$ cat config.mk
export PLATFORM = asap7
export DESIGN_NAME = bit4_adder_core_flat
export DESIGN_NICKNAME = d
export VERILOG_FILES = /design/src/rtl/bit4_adder_core_if.sv /design/src/rtl/bit4_adder_core.sv /design/src/flat_wrapper.sv
export SDC_FILE = /design/constraint.sdc
export NUM_CORES = 1
export LEC_CHECK = 0
export ABC_AREA = 1
export BUFFER_PORTS_ARGS = -buffer_cell BUFx2_ASAP7_75t_R
export CORE_AREA = 3 3 7.1 7.3
export CORNER = TC
export CTS_CLUSTER_DIAMETER = 8
export DETAILED_ROUTE_END_ITERATION = 16
export DIE_AREA = 0 0 10.1 10.3
export HOLD_SLACK_MARGIN = 10.0
export PLACE_DENSITY = 0.54
export REMOVE_ABC_BUFFERS = 1
export SLEW_MARGIN = 20
export SYNTH_ARGS = -nofsm -noshare
export SYNTH_HDL_FRONTEND = slang
export SYNTH_SLANG_ARGS = --single-unit
$ cat constraint.sdc
# times in ps, capacitances in fF
create_clock -name clk -period 224 [get_ports clk]
set_input_delay 22.4 -clock clk [delete_from_list [all_inputs] [get_ports clk]]
set_output_delay 22.4 -clock clk [all_outputs]
set_load 1 [all_outputs]
$ cat src/rtl/bit4_adder_core_if.sv
// Bus interface for bit4_adder_core: operand/valid inputs and registered result.
// Optional macro BIT4_ADDER_CIN_EN adds the carry-in signal Cin.
// WIDTH must match the WIDTH of the bit4_adder_core instance it connects to.
interface bit4_adder_core_if #(
    parameter int WIDTH = 4
) ();
    logic             in_valid;
    logic [WIDTH-1:0] A;
    logic [WIDTH-1:0] B;
`ifdef BIT4_ADDER_CIN_EN
    logic             Cin;
`endif
    logic [WIDTH-1:0] S;
    logic             Cout;
    logic             out_valid;

`ifdef BIT4_ADDER_CIN_EN
    // Producer side: drives operands, observes the registered result.
    modport master (
        output in_valid, A, B, Cin,
        input  S, Cout, out_valid
    );
    // Adder side: consumes operands, drives the registered result.
    modport slave (
        input  in_valid, A, B, Cin,
        output S, Cout, out_valid
    );
`else
    // Producer side: drives operands, observes the registered result.
    modport master (
        output in_valid, A, B,
        input  S, Cout, out_valid
    );
    // Adder side: consumes operands, drives the registered result.
    modport slave (
        input  in_valid, A, B,
        output S, Cout, out_valid
    );
`endif
endinterface

$ cat src/rtl/bit4_adder_core.sv
// bit4_adder_core: registered unsigned ripple-carry adder.
// A chain of WIDTH full-adder cells produces {c_out, sum} = A + B + cin,
// captured into the output register when in_valid is high (1-cycle latency).
// Optional macro BIT4_ADDER_CIN_EN: when defined, bus.Cin drives the carry
// into cell 0; otherwise the carry-in is tied to zero (plain A+B adder).
// WIDTH legal range is 1..32.
module bit4_adder_core #(
    parameter int WIDTH = 4
) (
    input  logic               clk,
    input  logic               rst_n,
    bit4_adder_core_if.slave   bus
);

    logic             cin_s;
    logic [WIDTH-1:0] sum_s;
    logic             c_out_s;

    logic [WIDTH-1:0] s_q;
    logic [WIDTH-1:0] s_d;
    logic             cout_q;
    logic             cout_d;
    logic             out_valid_q;
    logic             out_valid_d;

`ifdef BIT4_ADDER_CIN_EN
    assign cin_s = bus.Cin;
`else
    assign cin_s = 1'b0;
`endif

    // Ripple chain: each cell keeps its own carry signals so the chain is a
    // set of distinct nets rather than one self-referencing vector.
    for (genvar i = 0; i < WIDTH; i++) begin : g_fa
        logic a_s;
        logic b_s;
        logic c_in_s;
        logic s_s;
        logic c_nxt_s;

        assign a_s = bus.A[i];
        assign b_s = bus.B[i];

        if (i == 0) begin : g_first
            assign c_in_s = cin_s;
        end else begin : g_next
            assign c_in_s = g_fa[i-1].c_nxt_s;
        end

        assign s_s     = a_s ^ b_s ^ c_in_s;
        assign c_nxt_s = (a_s & b_s) | (c_in_s & (a_s ^ b_s));
        assign sum_s[i] = s_s;
    end

    assign c_out_s = g_fa[WIDTH-1].c_nxt_s;

    // Next-state: capture the sum on a valid cycle, otherwise hold result and drop valid.
    always_comb begin
        s_d         = s_q;
        cout_d      = cout_q;
        out_valid_d = 1'b0;
        if (bus.in_valid) begin
            s_d         = sum_s;
            cout_d      = c_out_s;
            out_valid_d = 1'b1;
        end else begin
            s_d         = s_q;
            cout_d      = cout_q;
            out_valid_d = 1'b0;
        end
    end

    // Output register stage; asynchronous reset discards any in-flight result.
    always_ff @(posedge clk or negedge rst_n) begin
        if (!rst_n) begin
            s_q         <= {WIDTH{1'b0}};
            cout_q      <= 1'b0;
            out_valid_q <= 1'b0;
        end else begin
            s_q         <= s_d;
            cout_q      <= cout_d;
            out_valid_q <= out_valid_d;
        end
    end

    assign bus.S         = s_q;
    assign bus.Cout      = cout_q;
    assign bus.out_valid = out_valid_q;

endmodule

$ cat src/flat_wrapper.sv
// flat-port wrapper written by rule: the top's interface ports become plain ports
module bit4_adder_core_flat 
#(
    parameter int WIDTH = 4
)
  (clk, rst_n, bus_in_valid, bus_A, bus_B, bus_S, bus_Cout, bus_out_valid);
  bit4_adder_core_if #(.WIDTH(WIDTH)) bus_i ();
  input  logic clk;
  input  logic rst_n;
  input wire logic [$bits(bus_i.in_valid)-1:0] bus_in_valid;
  input wire logic [$bits(bus_i.A)-1:0] bus_A;
  input wire logic [$bits(bus_i.B)-1:0] bus_B;
  output wire logic [$bits(bus_i.S)-1:0] bus_S;
  output wire logic [$bits(bus_i.Cout)-1:0] bus_Cout;
  output wire logic [$bits(bus_i.out_valid)-1:0] bus_out_valid;
  assign bus_i.in_valid = bus_in_valid;
  assign bus_i.A = bus_A;
  assign bus_i.B = bus_B;
  assign bus_S = bus_i.S;
  assign bus_Cout = bus_i.Cout;
  assign bus_out_valid = bus_i.out_valid;
  bit4_adder_core #(.WIDTH(WIDTH)) u_core (.clk(clk), .rst_n(rst_n), .bus(bus_i));
endmodule
Yosys cells after proc, flatten, opt, wreduce, memory -nomap -nowiden
Cells that the tools add are included.
{"block": "totals", "reg_bits": 6, "inputBits": 11, "out_inout_bits": 6, "wordCells": 21}
{"block": "op_classes", "n_mux": 1, "n_bitwise": 17}
{"operator": "$and A1 B1 Y1", "count": 7}
{"operator": "$xor A1 B1 Y1", "count": 7}
{"operator": "$or A1 B1 Y1", "count": 3}
{"operator": "$mux W1", "count": 1}

Longest topological paths before layout
Gate-level depths: netlist of run 1.
{"block": "logic_depth", "ltp_word": 7, "mapped_depth": 8, "mapped_depth_nobuf": 8}

Least setup slack after synthesis of run 1
OpenSTA, ideal clock, no wires.
{"block": "synth_path", "path_kind": "input port to flip-flop", "startpoint": "input port bus_A[0]", "endpoint": "register u_core.s_q[3] (netlist: u_core.bus.S[3])", "setup_ps": 18.8, "arrival_time_ps": 210.4, "path_slack_ps": -5.2, "stages": 8, "cell_sequence": "AND2x2 -> FAx1 -> INVx1 -> FAx1 -> INVx1 -> FAx1 -> NAND2x1 -> OA21x2"}
{"block": "synth_between", "elab_chain_cells": 6}
{"item": "from (decl)", "line_no": "flat_wrapper.sv:11", "text": "input wire logic [$bits(bus_i.A)-1:0] bus_A;"}
{"item": "$and A1 B1 Y1 (2 in series)", "line_no": "bit4_adder_core.sv:51", "text": "assign c_nxt_s = (a_s & b_s) | (c_in_s & (a_s ^ b_s));"}
{"item": "$or A1 B1 Y1", "line_no": "bit4_adder_core.sv:51"}
{"item": "$and A1 B1 Y1", "line_no": "bit4_adder_core.sv:51"}
{"item": "$or A1 B1 Y1", "line_no": "bit4_adder_core.sv:51"}
{"item": "$xor A1 B1 Y1", "line_no": "bit4_adder_core.sv:50", "text": "assign s_s = a_s ^ b_s ^ c_in_s;"}
{"item": "to (signal assigned)", "line_no": "bit4_adder_core.sv:76", "text": "s_q <= {WIDTH{1'b0}};"}
{"item": "to (decl)", "line_no": "bit4_adder_core.sv:19", "text": "logic [WIDTH-1:0] s_q;"}
No other way between the ends.
A chain may end at the register's enable or synchronous reset.

Worst setup path after layout of run 1
{"block": "layout_path", "startpoint": "input port bus_B[0]", "endpoint": "register u_core.s_q[3] (netlist: u_core.bus.S[3])"}
{"block": "layout_between", "elab_chain_cells": 6}
{"item": "from (decl)", "line_no": "flat_wrapper.sv:12", "text": "input wire logic [$bits(bus_i.B)-1:0] bus_B;"}
{"item": "$and A1 B1 Y1 (2 in series)", "line_no": "bit4_adder_core.sv:51"}
{"item": "$or A1 B1 Y1", "line_no": "bit4_adder_core.sv:51"}
{"item": "$and A1 B1 Y1", "line_no": "bit4_adder_core.sv:51"}
{"item": "$or A1 B1 Y1", "line_no": "bit4_adder_core.sv:51"}
{"item": "$xor A1 B1 Y1", "line_no": "bit4_adder_core.sv:50"}
No other way between the ends.

==> results of run 1 <==
power groups by stage:
| stage | clock (mW) | combinational (mW) | sequential (mW) |
|---|---|---|---|
| after floorplan | 0 | 0.0158 | 0.0344 |
| after global placement | 0 | 0.0284 | 0.0345 |
| after detailed placement | 0 | 0.0286 | 0.0345 |
| after CTS | 0.0243 | 0.0295 | 0.0340 |
| after global routing | 0.0257 | 0.0324 | 0.0342 |
| final | 0.0240 | 0.0303 | 0.0340 |
cell type report:
| cell class | count | area share (%) |
|---|---|---|
| flip-flops and latches | 6 | 29.3 |
| multi-input cells | 15 | 25.0 |
| repair buffers | 21 | 23.5 |
| well taps | 30 | 11.3 |
| inverters | 8 | 4.70 |
| tie cells | 6 | 3.38 |
| clock buffers | 3 | 2.82 |
cell usage after synthesis, drive strengths merged:
cell type / n / share of area (%)
AND2: 1 / 1.9
AOI21: 1 / 2.5
BUF: 1 / 3.1
DFFASRHQN: 6 / 48
FA: 3 / 13
INV: 8 / 7.7
NAND2: 4 / 8.7
NOR2: 1 / 1.9
OA21: 4 / 8.7
TIEHI: 1 / 0.93
XNOR2: 1 / 3.4
how the worst max path moves through the flow:
stage / startpoint / endpoint / slack (ps)
6_report: bus_B[0] / u_core.bus.S[3]$_DFFE_PN0P_ / 7
5_1_grt: bus_B[0] / u_core.bus.S[3]$_DFFE_PN0P_ / -3
4_1_cts: bus_A[0] / u_core.bus.S[3]$_DFFE_PN0P_ / 2
3_5_place_dp: bus_A[0] / u_core.bus.S[3]$_DFFE_PN0P_ / -35
3_3_place_gp: bus_A[0] / u_core.bus.S[3]$_DFFE_PN0P_ / -32
2_1_floorplan: bus_A[0] / u_core.bus.S[3]$_DFFE_PN0P_ / -5
per-layer routing:
layer | vias up | part of all wire [%] | track usage (%)
M4 | 12 | 18 | 1.45
M7 | - | 0 | 0
M2 | 157 | 23 | 1.58
M6 | 0 | 0 | 0
M1 | 132 | - | -
M5 | 0 | 11 | 1.41
M3 | 22 | 46 | 2.44
sequential cells by signal, indices dropped and copies added (netlist names):
signal,flops
u_core.bus.Cout,1
u_core.bus.S,4
u_core.bus.out_valid,1
worst reg2reg max path: stages (launching register included):
cell and delay (ps):
DFFASRHQNx1 59, INVx2 13, NOR2x1 12, AOI21x1 15
logic make-up after synthesis:
family	after synthesis	synth area share, %
buffers and inverters	9	10.8
and+or+nand+nor	6	12.4
DFF	6	48.3
AOI/OAI and AO/OA	5	11.1
adders and majority gates	3	13.0
xor gates and xnor gates	1	3.41
other	1	0.929
timing repair:
| action | CTS | global route |
|---|---|---|
| endpoints found under the hold margin | 7 | 0 |
| gates resized for setup | 0 | 8 |
| endpoints found under the setup margin | 0 | 1 |
| hold buffers | 3 | 0 |
==> results.toml, run 1 <==
[run_status]
status = "finished, final reports clean"

[setup_path]
rrSetupSlack_ps = 107
r2r_start = "u_core.bus.S[0]$_DFFE_PN0P_"
cp_cell_sequence = "BUFx12f -> AND2x4 -> FAx1 -> INVx1 -> FAx1 -> INVx1 -> FAx1 -> NAND2x1 -> OA21x2"
r2r_cells = 3
cp_slowest_cell = "FAx1"
worst-path-stages = 9
cp.buffers_inverters = 3
endpoint_kind = "flop"
critPathArrivalTime_ps = 234
crit_top_cell = "FAx1"
r2r-end = "u_core.bus.S[0]$_DFFE_PN0P_"
max_stage_delay_ps = 59
cp_max_fo = 2
critPathTopFamily = "adder cells"
critPathKind = "in2reg"
start_kind = "input port"
cp.required_ps = 241

[floorplanning]
placementRows = 15
die_h_um = 10.3
start_util_pct = 28.7
pin_count = 17
core_sq_um = 16.4
dieArea_sq_um = 104
die_w_um = 10.1

[power]
p_sw_uw = 25.6
pwr-share-clk_pct = 27.2
total_power_uw = 88.3
irDropWorstVdd_v = 0.00239
power.internal_uw = 62.8
p_comb_share_pct = 34.3
leakage_nw = 4.81
power.density_nw_per_um2 = 11400
p_sw_share_pct = 28.9
seqPwrFrac_pct = 38.5

[logic_synthesis]
ys_warn_count = 1
ys_ff_latch = 6
syn_avg_cell_area_sq_um = 0.152
postSynthCellCount = 31
netlist_area_sq_um = 4.71
synth_seq_area_share_pct = 48.3
ys_types = 13

[placement]
port_buffers = 16
detailedPlace.worstSlack_ps = -34.9
placed_area_sq_um = 7.00
dp_hpwl_um = 101
finalWeightedCongestion = 0.442
dp_cells = 83

[timing]
tightest_slew_ps = 55.9
hold_viol = 0
fmax_mhz = 4610
period_share_pct = 96.7
layout_min_cycle_time_ps = 217
skew_ps = 0
fin_ws_ps = 7.29
drv_slew = 0
rsz0062_at_grt = "true"
finalSetupTns_ps = 0
max-slew-margin-rel_pct = 82.5
setup_viol = 0
worst_hold_slack_ps = 11.3

[detailed_routing]
dr_wl_m4_um = 19
via_per_inst = 3.63
ant_nets = 0
m2Wirelength_um = 24
drt-pass1-iter-count = 2
wl_per_cell_um = 1.19
dr.first_iter.drc_count = 1
routed_wl_um = 106
route.detailed.drc = 0
vias = 323
dr_wl_m3_um = 49

[global_routing]
grt_max_degree = 12
grt_overflow = 0
grt_pass1_wl_um = 163
grt_pass1_vias = 351
grtUsageTotal_pct = 1.36

[cts]
cts_sinks = 6
cts_htree_levels = 1
cts_setup_buffers = 0
clk_latency_ps = 35
clk_pin_slew_ps = 12
cts-root-buf = "BUFx2"
cts_tree = "done"
clockBufferDepth = 2
numCtsBuffers = 3

[worst_hold_path]
min_path_type = "in2async"

[layout]
layout_common_cells = "BUFx2 (20), INVx1 (7), DFFASRHQNx1 (6), TIEHIx1 (6), OA21x2 (4)"
nets = 75
fin_area_sq_um = 7.76
drive_gt1_share_pct = 54.2
syn_to_final_growth_pct = 64.7
fin_util_pct = 47.3
diodes = 0
fin_cells = 89
seq_area_sq_um = 2.27
mostFrequentLayoutCell = "BUFx2"
fillerInstances = 99
multi_input_area_sq_um = 1.94

[job]
drv_cap = 0
Note: power is estimated with default switching activity, not from simulation.
==> run 2: changes to the inputs <==
--- a/config.mk
+++ b/config.mk
@@ -14,2 +14,3 @@
 export DIE_AREA = 0 0 10.1 10.3
+export GPL_TIMING_DRIVEN = 0
 export HOLD_SLACK_MARGIN = 10.0
==> constraint.sdc (replaced) <==
# times in ps, capacitances in fF
create_clock -name clk -period 224 [get_ports clk]
set_input_delay 33.6 -clock clk [delete_from_list [all_inputs] [get_ports clk]]
set_output_delay 33.6 -clock clk [all_outputs]
set_load 1 [all_outputs]
==> results.toml, run 2 (synthesis gave the netlist of run 1 again) <==
[power]
power.density_nw_per_um2 = 11600
leakage_nw = 4.64
p_comb_share_pct = 34.0
p_sw_share_pct = 29.1
pwr-share-clk_pct = 27.3
irDropWorstVdd_v = 0.00232
seqPwrFrac_pct = 38.6
p_sw_uw = 25.6
power.internal_uw = 62.3

[placement]
dp_hpwl_um = 99.7
placed_area_sq_um = 6.82
port_buffers = 16
finalWeightedCongestion = 0.441

[cts]
cts_htree_levels = 1
cts_sinks = 6
cts_tree = "done"
numCtsBuffers = 3
clk_pin_slew_ps = 12
cts-root-buf = "BUFx2"
clk_latency_ps = 35
clockBufferDepth = 2

[detailed_routing]
route.detailed.drc = 0
wl_per_cell_um = 1.24
dr.first_iter.drc_count = 0
drt-pass1-iter-count = 1
via_per_inst = 3.69
ant_nets = 0
routed_wl_um = 108
vias = 321

[timing]
setup_viol = 0
tightest_slew_ps = 55.9
hold_viol = 0
layout_min_cycle_time_ps = 223
skew_ps = 0
fmax_mhz = 4490
finalSetupTns_ps = 0
period_share_pct = 99.3
drv_slew = 0
worst_hold_slack_ps = 16.1
max-slew-margin-rel_pct = 82.5
rsz0062_at_grt = "true"

[floorplanning]
placementRows = 15
pin_count = 17
core_sq_um = 16.4
die_h_um = 10.3
die_w_um = 10.1
dieArea_sq_um = 104
start_util_pct = 28.7

[layout]
nets = 73
fin_area_sq_um = 7.60
largest_reg_flops = 4
diodes = 0
drive_gt1_share_pct = 52.6
mostFrequentLayoutCell = "BUFx2"
layout_common_cells = "BUFx2 (19), INVx1 (7), DFFASRHQNx1 (6), TIEHIx1 (6), OA21x2 (4)"
fillerInstances = 98
syn_to_final_growth_pct = 61.3

[global_routing]
grt_max_degree = 12
grtUsageTotal_pct = 1.50
grt_pass1_wl_um = 177
grt_pass1_vias = 363
grt_overflow = 0

[setup_path]
endpoint_kind = "flop"
critPathArrivalTime_ps = 240
cp.required_ps = 241
cp_max_fo = 2
start_kind = "input port"
critPathKind = "in2reg"

[job]
drv_cap = 0

[run_status]
status = "finished, final reports clean"

[worst_hold_path]
min_path_type = "in2reg"
-- run 2: power by group through the flow --
| stage | clock (mW) | sequential (mW) | combinational (mW) |
|---|---|---|---|
| 5_1_grt | 0.0263 | 0.0342 | 0.0319 |
| 3_3_place_gp | 0 | 0.0345 | 0.0276 |
| 6_report | 0.0240 | 0.0340 | 0.0299 |
| 2_1_floorplan | 0 | 0.0344 | 0.0158 |
| 3_5_place_dp | 0 | 0.0345 | 0.0277 |
| 4_1_cts | 0.0245 | 0.0340 | 0.0304 |
-- run 2: cell type report --
cell class | count | area, sq um | area share (%)
clock buffer | 3 | 0.219 | 2.88
inverter | 8 | 0.365 | 4.80
multi-input combinational | 15 | 1.94 | 25.5
sequential | 6 | 2.27 | 29.9
tap | 30 | 0.875 | 11.5
tie | 6 | 0.262 | 3.45
timing repair buffer | 19 | 1.66 | 21.9
-- run 2: path summary, 6_finish.rpt --
path                                                   to                   startpoint  slack [ps]  depth (start not counted)
hold reg to reg               u_core.bus.S[0]$_DFFE_PN0P_  u_core.bus.S[0]$_DFFE_PN0P_          68                          3
min in group asynchronous  u_core.bus.out_valid$_DFF_PN0_                        rst_n          23                          3
setup reg to reg              u_core.bus.S[0]$_DFFE_PN0P_  u_core.bus.S[0]$_DFFE_PN0P_         107                          3
setup / recovery              u_core.bus.S[3]$_DFFE_PN0P_                     bus_B[0]           1                          9
hold / removal             u_core.bus.out_valid$_DFF_PN0_                 bus_in_valid          16                          1
max in group asynchronous     u_core.bus.S[0]$_DFFE_PN0P_                        rst_n         186                          3
-- run 2: per-stage QoR --
stage / std cells / total power, mW / util (%) / setup WS (ps)
after floorplan: 35 / 0.0502 / - / -16.4
after global placement: 81 / 0.0621 / 41.6 / -44.0
after detailed placement: 81 / 0.0622 / 41.6 / -45.1
after CTS: 87 / 0.0889 / 46.3 / -4.59
after global routing: 87 / 0.0924 / 46.3 / -12.0
final: 87 / 0.0879 / 46.3 / 1.49
-- run 2: worst max-delay path: stages --
cell     delay [ps]
BUFx12f          13
AND2x4           18
FAx1             19
INVx1            17
FAx1             22
INVx1            17
FAx1             57
NAND2x1          19
OA21x2           23
-- run 2: routing by layer --
metal  vias to the layer above  routed length (um)  track usage (%)
M1                         128                   -                -
M6                           0                   0                0
M7                           -                   0                0
M2                         155                  21             1.82
M4                          14                  21             1.53
M5                           0                  12             1.52
M3                          24                  52             2.70
-- run 2: timing repair --
item,in CTS,in global routing
endpoints found under the hold margin,6,0
endpoints found under the setup margin,1,1
hold buffers,2,0
cloned,0,0
pin swaps,5,4
resized for setup,8,0
setup buffers,1,0
==> run 3: changes to the inputs <==
CORE_AREA = 2 2 6.1 6.3   (was 3 3 7.1 7.3)
DIE_AREA = 0 0 8.1 8.3   (was 0 0 10.1 10.3)
GPL_ROUTABILITY_DRIVEN = 0   (was not set)
HOLD_SLACK_MARGIN = not set   (was 10.0)
==> results.toml, run 3 (synthesis gave the netlist of run 1 again) <==
[timing]
rsz0062_at_grt = "true"
worst_hold_slack_ps = 6.47
tightest_slew_ps = 54.8
setup_viol = 0
fmax_mhz = 4500
skew_ps = 0
layout_min_cycle_time_ps = 222
max-slew-margin-rel_pct = 82.9
hold_viol = 0
period_share_pct = 99.2
drv_slew = 0

[setup_path]
crit_top_cell = "FAx1"
cp.required_ps = 241
endpoint_kind = "flop"
critPathArrivalTime_ps = 239
critPathKind = "in2reg"
cp_cell_sequence = "BUFx12f -> AND2x4 -> FAx1 -> INVx1 -> FAx1 -> INVx1 -> FAx1 -> NAND2x1 -> OA21x2"
start_kind = "input port"
r2r_cells = 3
max_stage_delay_ps = 56
cp_max_fo = 2
cp_slowest_cell = "FAx1"

[global_routing]
grtUsageTotal_pct = 1.82
grt_max_degree = 12
grt_pass1_wl_um = 141
grtUsagem4_pct = 1.14
use_m2_pct = 2.76
grtUsagem3_pct = 2.74
grt_pass1_vias = 322
top_usage_layer = "M2"
grt_overflow = 0

[layout]
nets = 73
diodes = 0
largest_reg_flops = 4
fin_area_sq_um = 7.73
fin_cells = 87
drive_gt1_share_pct = 52.6
syn_to_final_growth_pct = 64.1
mostFrequentLayoutCell = "BUFx2"
layout_common_cells = "BUFx2 (18), INVx1 (7), DFFASRHQNx1 (6), TIEHIx1 (6), OA21x2 (4)"

[placement]
dp_cells = 81
port_buffers = 16
dp_hpwl_um = 82.8
placed_area_sq_um = 6.82

[detailed_routing]
via_per_inst = 3.74
route.detailed.drc = 0
routed_wl_um = 87
vias = 325
ant_nets = 0
dr.first_iter.drc_count = 10
wl_per_cell_um = 1.00
drt-pass1-iter-count = 2

[cts]
clockBufferDepth = 2
cts_sinks = 6
clk_latency_ps = 35
cts_tree = "done"
clk_pin_slew_ps = 12
numCtsBuffers = 3
cts_htree_levels = 1
cts-root-buf = "BUFx2"

[floorplanning]
start_util_pct = 29.1
dieArea_sq_um = 67.2
die_w_um = 8.10
pin_count = 17
placementRows = 15
die_h_um = 8.30
core_sq_um = 16.2

[power]
total_power_uw = 88.5
leakage_nw = 4.88
irDropWorstVdd_v = 0.00174
power.density_nw_per_um2 = 11500

[run_status]
status = "finished, final reports clean"

[worst_hold_path]
min_path_type = "in2async"

[job]
drv_cap = 0
==> run 3: cell types whose count changed in the layout (fill, tap and decap cells not counted) <==
cell and delta:
BUFx3 +1, BUFx2 -1, BUFx12f +1, BUFx6f -1
==> run 3: layout make-up <==
cell class	instances	area, sq um
clock buffer	3	0.219
fill	106	8.46
inverter	8	0.365
multi-input combinational	15	1.94
sequential	6	2.27
tap	30	0.875
tie	6	0.262
timing repair buffer	19	1.79
==> run 3: stage by stage <==
step / util, % / worst slack [ps] / TNS (ps)
after detailed placement: 42.2 / -46.0 / -46.0
after global routing: 47.7 / -6.71 / -6.71
after global placement: 42.2 / -43.4 / -43.4
final: 47.7 / 1.72 / 0
after CTS: 46.5 / -5.73 / -5.73
after floorplan: - / -16.4 / -16.4
==> run 3: final timing paths <==
kind	to	startpoint	slack, ps
setup / recovery	u_core.bus.S[3]$_DFFE_PN0P_	bus_A[0]	2
hold reg to reg	u_core.bus.S[0]$_DFFE_PN0P_	u_core.bus.S[0]$_DFFE_PN0P_	68
setup reg to reg	u_core.bus.S[0]$_DFFE_PN0P_	u_core.bus.S[0]$_DFFE_PN0P_	107
min in group clk	u_core.bus.out_valid$_DFF_PN0_	bus_in_valid	15
hold / removal	u_core.bus.S[0]$_DFFE_PN0P_	rst_n	6
max in group asynchronous	u_core.bus.S[3]$_DFFE_PN0P_	rst_n	203
==> run 3: critical path: cells and delay by family <==
family	cells	cell delay [ps]
AO/OA/AOI/OAI	1	23
adder cells (fa/ha/maj)	3	97
AND/OR/NAND/NOR	2	38
buffers and inverters	3	46
==> run 3: routing by layer <==
layer	routed length, um	vias to the layer above
M4	11	11
M2	27	166
M5	13	0
M3	34	20
M1	-	128
M6	0	0
M7	0	-
==> run 3: repair_timing <==
| item | CTS | global route |
|---|---|---|
| setup buffers | 1 | 1 |
| pin swaps | 5 | 5 |
| hold buffers | 1 | 0 |
| gates resized for setup | 8 | 1 |
| endpoints found under the setup margin | 1 | 1 |
| hold endpoints to repair | 6 | 0 |
==> run 3: where the power goes <==
part           switching [mW]  leakage [nW]  internal [mW]
clock network          0.0108         0.205         0.0136
logic                  0.0134          3.56         0.0167
registers             0.00132          1.11         0.0327
